===== src/rtl/seq_multiplier_shift_add.sv =====
// Unsigned shift-add multiplier: one partial product per clock, W iterations per operation.
// Product is registered and presented with a one-cycle done pulse that can drive a write enable.
module seq_multiplier_shift_add #(
  parameter int W = 4
) (
  input  logic           clk,
  input  logic           reset_asynchronous,
  input  logic           start,
  input  logic [W-1:0]   multiplicand,
  input  logic [W-1:0]   multiplier,
  output logic [2*W-1:0] product,
  output logic           busy,
  output logic           done
);

  localparam int CW = $clog2(W) + 1;

  typedef enum logic [1:0] {
    IDLE = 2'd0,
    CALC = 2'd1,
    DONE = 2'd2
  } state_t;

  state_t         state_q, state_d;
  logic [2*W-1:0] a_q, a_d;
  logic [W-1:0]   b_q, b_d;
  logic [2*W-1:0] acc_q, acc_d;
  logic [CW-1:0]  cnt_q, cnt_d;
  logic [2*W-1:0] product_q, product_d;

  always_ff @(posedge clk or posedge reset_asynchronous) begin
    if (reset_asynchronous) begin
      state_q   <= IDLE;
      a_q       <= '0;
      b_q       <= '0;
      acc_q     <= '0;
      cnt_q     <= '0;
      product_q <= '0;
    end else begin
      state_q   <= state_d;
      a_q       <= a_d;
      b_q       <= b_d;
      acc_q     <= acc_d;
      cnt_q     <= cnt_d;
      product_q <= product_d;
    end
  end

  always_comb begin
    state_d   = state_q;
    a_d       = a_q;
    b_d       = b_q;
    acc_d     = acc_q;
    cnt_d     = cnt_q;
    product_d = product_q;
    case (state_q)
      IDLE: begin
        if (start) begin
          a_d     = {{W{1'b0}}, multiplicand};
          b_d     = multiplier;
          acc_d   = '0;
          cnt_d   = '0;
          state_d = CALC;
        end
      end
      CALC: begin
        acc_d = acc_q + (b_q[0] ? a_q : {2*W{1'b0}});
        a_d   = a_q << 1;
        b_d   = b_q >> 1;
        cnt_d = cnt_q + CW'(1);
        // Last iteration: publish the accumulator including this cycle's partial product.
        if (cnt_q == CW'(W - 1)) begin
          product_d = acc_d;
          state_d   = DONE;
        end
      end
      DONE:    state_d = IDLE;
      default: state_d = IDLE;
    endcase
  end

  assign product = product_q;
  assign busy    = (state_q != IDLE);
  assign done    = (state_q == DONE);

endmodule


===== config.mk =====
export PLATFORM = asap7
export DESIGN_NAME = seq_multiplier_shift_add
export DESIGN_NICKNAME = d
export VERILOG_FILES = /design/src/rtl/seq_multiplier_shift_add.sv
export SDC_FILE = /design/constraint.sdc
export NUM_CORES = 1
export LEC_CHECK = 0
export ABC_AREA = 0
export BUFFER_PORTS_ARGS = -buffer_cell BUFx2_ASAP7_75t_R
export CORE_UTILIZATION = 45
export CORNER = BC
export DETAILED_ROUTE_END_ITERATION = 10
export SETUP_SLACK_MARGIN = 50.0
export SYNTH_ARGS = -nofsm -noshare
export SYNTH_HDL_FRONTEND = slang
export SYNTH_SLANG_ARGS = --single-unit

===== constraint.sdc =====
# times in ps, capacitances in fF
create_clock -name clk -period 260 [get_ports clk]
set_input_delay 52 -clock clk [delete_from_list [all_inputs] [get_ports clk]]
set_output_delay 52 -clock clk [all_outputs]
set_load 5 [all_outputs]

==> results.md, run 1 <==
* DR WL/cell at about 1.7 um
* Hold_ws at 35.69 ps
* Pwr/cell area at 39910 nW/um^2
* FILL cells at 389
* Detailed Route WL at 593 um
* Power, Total at approximately 1.5 mW
* Clock Sinks at 33
* Critical Path Source Type: flip-flop
* Reg2Reg Launch Point: b_q[0]$_DFFE_PP0P_
* Worst-margin pin slew at 73.37 ps
* Iteration count of the initial detailed-routing pass at 4
* M4 wire length at between 40 and 50 um
* ANT cells at 0
* Flop pwr share at 0.292
* Max IR drop VDD at between 0.006 and 0.007 V
* DR WL M3 at 292 um
* Cells after synthesis at 233
* Worst R2R Setup Slack at 48 ps
* Yosys cell types at 34
* Final core occ at 0.5370
* Placed Instances at 337
* Area occupied by multi-input gates at around 18 sq um
* Leak Pwr at 18.31 nW
* Xor and xnor fraction of the mapped netlist area at 0.03394
* Global-route wire length before repair at 969 um
* Final worst setup slack at roughly 48 ps
* Finished Layout Cells at 351
* Hold WC Path Type: primary input to asynchronous set/reset pin
* Layout net count at 300
* Total GRT Usage at 0.06877
* PortBufs at 20
* Cell Area, Synth at 33.08 sq um
* Fin area at 38.35 sq um
* Final period util at 0.8159
* Area Overhead vs Synth at 15.91%
* Warnings from Yosys at 1
* Most frequent cells in the layout: DFFASRHQNx1, TIEHIx1, BUFx2, INVx1, NOR2x1
* Syn avg cell area at 0.1420 sq um
* Minimum clock period at 212.1 ps
* Compound-Gate Fraction of Synth Area at 0.2807
* Placer Congestion at 0.5432
* TNS Setup at 0 ps
* Sw frac at 0.4520
* Max cap viols at 0
* Max incr delay on CP at 51 ps
* Pre-CTS setup slack at 41.63 ps
* CP arrival at 238 ps
* Switch Pwr at 691.7 uW
* Clock skew at 3.121 ps
* # IOs at 21
* CORE AREA at 71.41 sq um
* CP required at roughly 290 ps
* 1st-iter DRT viols at 38
* Adder-cell share of the synthesized area at 0.006170
* Yosys reg bits at 33
* CTS Buffer Depth at 2
* Gate power share at 0.608
* WL M2 at approximately 250 um
* Slew Limit Fails at 0
* Setup crit end kind: flip-flop
* Starting Density at 0.4632
* Root buf cell: BUFx2
* Crit path cell chain: BUFx3 -> OR2x2 -> FAx1 -> OA211x2 -> OR3x2 -> XNOR2x2 -> OAI22x1
* Top delay family on crit path: flip-flops
* Worst-path clk slew at 26 ps
* Die ar. at 111.8 sq um
* Post-DRT Antenna Nets at 0
* Unrepaired setup endpoints after global routing: yes
* Seq/Total Area, Yosys at 0.3781
* Largest fanout on the critical path at 5
* Cell Area, Placed at 36.83 sq um
* GRT overflow at 0
* CTS tree: built
* Routed vias at 2280
* FMAX at roughly 4.7 GHz
* Final hold vios at 0
* Largest net degree at the start of global routing at 34
* Setup-failing EPs final at 0
* R2r worst-path depth at 7
* Share of layout cells above drive strength 1 at 0.3287
* P_int at 838.6 uW
* Die X at between 10 and 15 um
* R2r endpoint: acc_q[4]$_DFFE_PP0P_
* FF/Latch Area at 12.51 sq um
* CTS HTree Levels at 2
* Relative slew slack at 0.7707
* Vias per std cell at 6.496
* CP Class: flip-flop to flip-flop
* Largest family of logic cells by synthesized area: compound AO/OA/AOI/OAI gates
* WP buf/inv at 1
* CP max stage cell: DFFASRHQNx1
* HPWL Detailed at 423.2 um
* Vias in the first global route at roughly 2100
* Clk pwr share at 0.100
* Simple-gate area share of the yosys netlist at 0.2195
* Run status: finished clean
* Cts bufs inserted at 5
* Drc violations at 0
* Height of the die at 10.57 um
* Worst-skew pair later-pin latency at 39 ps
* FP Rows at 31
[cell usage after synthesis, drive strengths merged]
cell type,n,area share
AO21,7,0.019
TIEHI,1,0.0013
XOR2,1,0.0048
OR2,6,0.016
OAI22,11,0.048
OA22,1,0.0044
AO31,1,0.0071
AO211,2,0.014
OA21,13,0.040
OAI21,8,0.028
AO22,1,0.0040
NAND3,5,0.024
AOI21,13,0.046
AND4,3,0.0093
OA211,10,0.035
AOI211,2,0.011
DFFASRHQN,33,0.38
AND2,6,0.016
OR4,4,0.012
FA,1,0.0062
NOR2,16,0.042
NAND2,12,0.032
XNOR2,6,0.029
OR3,13,0.034
INV,21,0.028
OA31,1,0.0066
NOR3,2,0.0097
BUF,19,0.052
AO32,5,0.018
AND3,9,0.024
[area by class of cell]
type | instances | area share
clock buffers | 7 | 0.02167
tie cells | 33 | 0.03764
flip-flops and latches | 33 | 0.3262
well taps | 62 | 0.04715
clock inverters | 1 | 0.002281
inverters | 21 | 0.02510
repair buffers | 35 | 0.07300
multi-input cells | 159 | 0.4669
[power groups by stage]
stage	Combinational, mW	Sequential (mW)	Clock, mW
after detailed placement	0.898	0.461	0
after global routing	0.971	0.457	0.160
after floorplan	0.900	0.395	0
final	0.931	0.447	0.153
after global placement	0.897	0.460	0
after CTS	0.926	0.448	0.155
[worst reg2reg max path, stage delays in order, from the launching register on]
cell	delay, ps
DFFASRHQNx1	51
BUFx3	18
OR2x2	18
FAx1	26
OA211x2	28
OR3x2	18
XNOR2x2	29
OAI22x1	10
[state kept, by name, indices dropped and copies added, names as in the netlist]
register  cells
b_q           4
a_q           8
acc_q         8
state_q       2
product       8
cnt_q         3
[logic make-up after synthesis]
family / Yosys count
flip-flops: 33
buffers and inverters: 40
other: 1
XOR/XNOR: 7
AO/OA/AOI/OAI: 75
adder cells (fa/ha/maj): 1
AND/OR/NAND/NOR: 76
[worst max-delay path by stage]
stage / slack (ps) / to / depth (start not counted) / start
6_report: 48 / acc_q[4]$_DFFE_PP0P_ / 7 / b_q[0]$_DFFE_PP0P_
5_1_grt: 43 / acc_q[4]$_DFFE_PP0P_ / 7 / b_q[0]$_DFFE_PP0P_
4_1_cts: 47 / acc_q[4]$_DFFE_PP0P_ / 7 / b_q[0]$_DFFE_PP0P_
3_5_place_dp: 42 / acc_q[4]$_DFFE_PP0P_ / 7 / b_q[0]$_DFFE_PP0P_
3_3_place_gp: 45 / acc_q[4]$_DFFE_PP0P_ / 7 / b_q[0]$_DFFE_PP0P_
2_1_floorplan: 31 / acc_q[4]$_DFFE_PP0P_ / 7 / b_q[0]$_DFFE_PP0P_
[layer usage]
layer  vias up  part of all wire  GRT usage
M7           -                 0          0
M6           0                 0          0
M5           0             0.015    0.01558
M4          11             0.076    0.02446
M3          92              0.49     0.1407
M2        1288              0.41     0.1532
M1         889                 -          -
[what timing repair did]
item                                    4_1_cts  5_1_grt
pin swaps                                     1        2
resized for setup                             3        1
setup buffers                                 5        1
endpoints found under the hold margin         0        0
hold buffers                                  0        0
endpoints found under the setup margin        8        7
Note: power is estimated with default switching activity, not from simulation.
==> run 2, diff against run 1 <==
--- a/config.mk
+++ b/config.mk
@@ -10,6 +10,7 @@
 export CORE_UTILIZATION = 45
 export CORNER = BC
 export DETAILED_ROUTE_END_ITERATION = 10
+export PLACE_DENSITY = 0.67
 export SETUP_SLACK_MARGIN = 50.0
 export SYNTH_ARGS = -nofsm -noshare
 export SYNTH_HDL_FRONTEND = slang
==> constraint.sdc (replaced) <==
# times in ps, capacitances in fF
create_clock -name clk -period 180 [get_ports clk]
set_input_delay 36 -clock clk [delete_from_list [all_inputs] [get_ports clk]]
set_output_delay 36 -clock clk [all_outputs]
set_load 5 [all_outputs]
==> run 2 against run 1 <==
  * The run now ends with negative setup slack unresolved
  * Clock skew fell by 0.41 ps
  * Highest routed layer unchanged
  * Wire length rose by 8.4%
  * Flip-flop and latch count did not move
  * Critical path type unchanged
  * Critical endpoint unchanged
  * Largest cell class unchanged
  * Combinational power rose by 110%
  * Via count rose by 12%
  * Worst setup slack got worse by 74 ps
  * Die area did not move
  * Largest power group unchanged
  * Global-route usage rose by 0.78 points
==> results.md, run 2 (synthesis gave the netlist of run 1 again) <==
* Run status: finished with violations
* Violated checks: negative setup slack
* ANT cells at 0
* FMAX at 4.857 GHz
* Max cap viols at 0
* CTS HTree Levels at 2
* Largest fanout on the critical path at 5
* Detailed Route WL at 643 um
* WP buf/inv at 1
* Fin area at 45.23 sq um
* Critical Path Source Type: flip-flop
* Max incr delay on CP at between 40 and 50 ps
* Root buf cell: BUFx2
* Largest net degree at the start of global routing at 34
* CP max stage cell: DFFASRHQNx1
* Worst R2R Setup Slack at -26 ps
* Drc violations at 0
* Slew Limit Fails at 0
* Setup crit end kind: flip-flop
* Iteration count of the initial detailed-routing pass at 4
* Pwr/cell area at 58870 nW/um^2
* R2r worst-path depth at 7
* CP arrival at 231 ps
* CP required at 205 ps
* DR WL/cell at approximately 1.6 um
* # IOs at 21
* Most frequent cells in the layout: BUFx3, DFFASRHQNx1, TIEHIx1, BUFx6f, INVx1
* Cts bufs inserted at 5
* Placer Congestion at 0.5555
* Worst-skew pair later-pin latency at 37 ps
* Final hold vios at 0
* Final period util at 1.144
* Crit path cell chain: BUFx3 -> OR2x2 -> FAx1 -> OA211x2 -> OR3x2 -> XNOR2x2 -> OAI22x1
* Leak Pwr at roughly 26 nW
* Setup-failing EPs final at 12
* CORE AREA at 71.41 sq um
* Global-route wire length before repair at 1090 um
* Cell Area, Placed at 40.81 sq um
* Pre-CTS setup slack at -26.07 ps
* Reg2Reg Launch Point: b_q[0]$_DFFE_PP0P_
* Die ar. at about 110 sq um
* Top delay family on crit path: flip-flops
* Total GRT Usage at 0.07654
* Cts hold-fix bufs at 0
* Clock Sinks at 33
* FP Rows at 31
* CTS tree: built
* Share of layout cells above drive strength 1 at 0.4571
* Minimum clock period at 205.9 ps
* Height of the die at 10.57 um
* Final worst setup slack at -25.90 ps
* Setup crit end: acc_q[4]$_DFFE_PP0P_
* CTS Buffer Depth at 2
* HPWL Detailed at 463.2 um
* R2r endpoint: acc_q[4]$_DFFE_PP0P_
* Power, Total at 2.663 mW
* Area Overhead vs Synth at 36.71%
* Most common cell after layout, fill and taps aside: BUFx3
* 1st-iter DRT viols at 34
* Layout net count at 362
* Worst-path clk slew at ~21 ps
* Max IR drop VDD at 0.01052 V
* Die X at 10.57 um
* Unrepaired setup endpoints after global routing: yes
* Relative slew slack at 0.7625
* GRT overflow at 0
* PortBufs at 20
* Crit path depth at 7
* Worst-margin pin slew at between 70 and 80 ps
* Hold WC Path Type: primary input to asynchronous set/reset pin
* CP Class: flip-flop to flip-flop
* Post-DRT Antenna Nets at 0
* Routed vias at 2549
* CP startpoint: b_q[0]$_DFFE_PP0P_
* Clock skew at 2.714 ps
* Vias in the first global route at 2379
* Starting Density at 0.4632
* Vias per std cell at 6.187
## run 2: through the flow
stage,setup TNS [ps],utilization,hold WS (ps),std cells
6_report,-230.4,0.6333,20.76,412
5_1_grt,-294.6,0.6333,20.27,412
4_1_cts,-222.8,0.6247,21.16,407
3_5_place_dp,-245.9,0.5715,39.16,377
3_3_place_gp,-208.9,0.5715,38.77,377
2_1_floorplan,-240.6,-,37.17,265
## run 2: report_power, final
| group | internal [mW] | total (mW) | leakage, nW | switching, mW |
|---|---|---|---|---|
| sequential | 0.459 | 0.579 | 3.76 | 0.120 |
| combinational | 1.03 | 1.92 | 21.8 | 0.890 |
| clock | 0.0694 | 0.159 | 0.413 | 0.0897 |
| total | 1.56 | 2.66 | 26.0 | 1.10 |
## run 2: cell type report
cell class,count,area [sq um]
Tap cell,62,1.808
Inverter,21,0.9769
Timing Repair Buffer,97,9.739
Sequential cell,33,12.51
Tie cell,33,1.443
Fill cell,389,26.19
Multi-Input combinational cell,159,18.14
Clock buffer,7,0.6124
## run 2: repair_timing
action	in CTS	in global routing
gates cloned	1	0
pin swaps	21	5
endpoints found under the setup margin	39	43
setup buffers	22	5
gates resized for setup	37	4
## run 2: worst min-delay path by stage
stage | startpoint | to | slack (ps) | cells after the start
CTS | multiplicand[0] | a_q[0]$_DFFE_PP0P_ | 21 | 4
finish | reset_asynchronous | cnt_q[1]$_DFFE_PP0P_ | 21 | 3
global placement | b_q[1]$_DFFE_PP0P_ | b_q[1]$_DFFE_PP0P_ | 39 | 1
global route | reset_asynchronous | cnt_q[1]$_DFFE_PP0P_ | 20 | 3
floorplan | b_q[1]$_DFFE_PP0P_ | b_q[1]$_DFFE_PP0P_ | 37 | 1
detailed placement | a_q[7]$_DFFE_PP0P_ | a_q[7]$_DFFE_PP0P_ | 39 | 1
## run 2: worst register-to-register path: stages, from the launching register on
cell and delay (ps):
DFFASRHQNx1 45, BUFx3 18, OR2x2 18, FAx1 26, OA211x2 28, OR3x2 19
XNOR2x2 29, OAI22x1 11
## run 2: layer usage
metal  part of all wire  global-route usage  vias to the layer above  wire (um)
M7                    0                   0                        -          0
M6                    0                   0                        0          0
M5                0.016             0.01672                        0         10
M4                0.079             0.02373                       10         51
M3                 0.51              0.1590                      107        327
M2                 0.40              0.1716                     1420        254
M1                    -                   -                     1012          -
==> run 3, diff against run 2 <==
--- a/config.mk
+++ b/config.mk
@@ -9,6 +9,7 @@
 export BUFFER_PORTS_ARGS = -buffer_cell BUFx2_ASAP7_75t_R
 export CORE_UTILIZATION = 45
 export CORNER = BC
+export CTS_BUF_LIST = BUFx8_ASAP7_75t_R
 export DETAILED_ROUTE_END_ITERATION = 10
 export PLACE_DENSITY = 0.67
 export SETUP_SLACK_MARGIN = 50.0
==> run 3 against run 2 <==
  * The flow still finishes with violations (negative setup slack)
  * Total power grew 6.7%
  * Critical path depth shrank 1
  * Sequential power barely moved
  * Core utilization increased by 2.2 points
  * Cell area increased by 3.4%
  * Fmax is essentially flat
  * Flip-flop and latch count unchanged
  * Via count rose by 1.8%
  * Worst setup slack improved by 0.15 ps
  * Critical path type unchanged
==> results.md, run 3 (synthesis gave the netlist of run 1 again) <==
* Run status: finished with violations
* Violated checks: negative setup slack
* Slew Limit Fails at 0
* Detailed Route WL at 700 um
* FF/Latch Area at roughly 13 sq um
* Vias in the first global route at 2433
* Starting Density at 0.4632
* Minimum clock period at between 200 and 250 ps
* CP arrival at roughly 230 ps
* Layout net count at 374
* HPWL Detailed at 463.2 um
* Worst-margin pin slew at 73.62 ps
* Unrepaired setup endpoints after global routing: yes
* Post-DRT Antenna Nets at 0
* Cts hold-fix bufs at 0
* Die ar. at 111.8 sq um
* FMAX at ~4.9 GHz
* Final period util at 1.143
* 1st-iter DRT viols at 24
* GRT overflow at 0
* Height of the die at 10.57 um
* CP required at 202 ps
* Die X at 10.57 um
* Largest net degree at the start of global routing at 34
* Worst-skew pair later-pin latency at 36 ps
* Iteration count of the initial detailed-routing pass at 4
* Cts bufs inserted at 5
* Global-route wire length before repair at 1121 um
* ANT cells at 0
* CP max stage cell: DFFASRHQNx1
* Max cap viols at 0
* Largest fanout on the critical path at 5
* Total GRT Usage at 0.07821
* Leak Pwr at 27.53 nW
* R2r endpoint: acc_q[4]$_DFFE_PP0P_
* Worst R2R Setup Slack at -26 ps
* Setup crit end kind: flip-flop
* Most common cell after layout, fill and taps aside: BUFx3
* Fin area at 46.79 sq um
* Most frequent cells in the layout: BUFx3, DFFASRHQNx1, TIEHIx1, BUFx6f, INVx1
* CTS Buffer Depth at 2
* Pwr/cell area at 60730 nW/um^2
* Routed vias at 2594
* CTS HTree Levels at 2
* Area Overhead vs Synth at 41.43%
* CTS tree: built
* DR WL/cell at 1.651 um
* Share of layout cells above drive strength 1 at 0.4751
* Setup-failing EPs final at 12
* R2r worst-path depth at 6
* Hold WC Path Type: primary input to asynchronous set/reset pin
* FILL cells at between 300 and 400
* Vias per std cell at 6.118
* Area occupied by multi-input gates at 18.25 sq um
* CORE AREA at 71.41 sq um
* CP Class: flip-flop to flip-flop
* FP Rows at 31
* Max incr delay on CP at roughly 45 ps
* Worst-path clk slew at 11 ps
* Drc violations at 0
* Clock Sinks at 33
* WP buf/inv at 0
* Final hold vios at 0
* Relative slew slack at 0.7699
* Reg2Reg Launch Point: a_q[0]$_DFFE_PP0P_
* Max IR drop VDD at 0.01234 V
* Clock skew at between 1 and 1.5 ps
* Placer Congestion at 0.5555
* Top delay family on crit path: simple AND/OR/NAND/NOR gates
* # IOs at 21
* Cell Area, Placed at 40.81 sq um
* Crit path cell chain: OR3x1 -> FAx1 -> OA211x2 -> OR3x2 -> XNOR2x2 -> OAI22x1
* Critical Path Source Type: flip-flop
* Final core occ at 0.6552
* Hold_ws at 25.82 ps
* PortBufs at 20
* Root buf cell: BUFx8
* Final worst setup slack at -25.75 ps
run 3: cell types whose count changed in the layout (fill, tap and decap cells not counted), sizes merged:
cell  change
INV       +1
BUF      +10
OA21      +1
run 3: worst max-delay path by stage:
stage	from	end	slack, ps	cells past startpoint
floorplan	b_q[0]$_DFFE_PP0P_	acc_q[4]$_DFFE_PP0P_	-43	7
global placement	b_q[0]$_DFFE_PP0P_	acc_q[4]$_DFFE_PP0P_	-23	6
detailed placement	b_q[0]$_DFFE_PP0P_	acc_q[4]$_DFFE_PP0P_	-26	6
CTS	b_q[0]$_DFFE_PP0P_	acc_q[4]$_DFFE_PP0P_	-24	7
global route	a_q[0]$_DFFE_PP0P_	acc_q[4]$_DFFE_PP0P_	-31	6
finish	a_q[0]$_DFFE_PP0P_	acc_q[4]$_DFFE_PP0P_	-26	6
run 3: power breakdown:
part	internal, mW	switching, mW	total (mW)
clock network	0.152	0.0969	0.249
registers	0.462	0.119	0.581
logic	1.09	0.917	2.01
total	1.71	1.13	2.84
run 3: repair_timing:
item,CTS,global route
setup buffers,29,9
gates resized for setup,38,3
setup endpoints to repair,39,43
pin swaps,15,8
endpoints found under the hold margin,0,0
cloned,2,0
run 3: cell type report:
type	count	share of cell area
multi-input cells	160	0.3902
flip-flops and latches	33	0.2674
repair buffers	108	0.2287
well taps	62	0.03864
tie cells	33	0.03085
clock buffers	6	0.02244
inverters	21	0.02088
clock inverters	1	0.0009349
run 3: per-layer routing:
metal / up-vias / GRT usage / wire length [um] / part of all wire
M7: - / 0 / 0 / 0
M6: 0 / 0 / 0 / 0
M5: 0 / 0.01558 / 8 / 0.011
M4: 11 / 0.02264 / 59 / 0.084
M3: 118 / 0.1623 / 372 / 0.53
M2: 1427 / 0.1783 / 260 / 0.37
M1: 1038 / - / - / -
run 3: worst min-delay path: stages:
cell and delay, ps:
BUFx2 10, INVx1 5, BUFx3 34
run 3: per-stage QoR:
| stage | total power, mW | setup slack [ps] | TNS (ps) | instances |
|---|---|---|---|---|
| after floorplan | 1.895 | -42.74 | -240.6 | 265 |
| after global placement | 2.236 | -23.05 | -208.9 | 377 |
| after detailed placement | 2.251 | -26.07 | -245.9 | 377 |
| after CTS | 2.767 | -23.99 | -197.3 | 415 |
| after global routing | 2.931 | -30.92 | -278.0 | 424 |
| final | 2.841 | -25.75 | -219.2 | 424 |
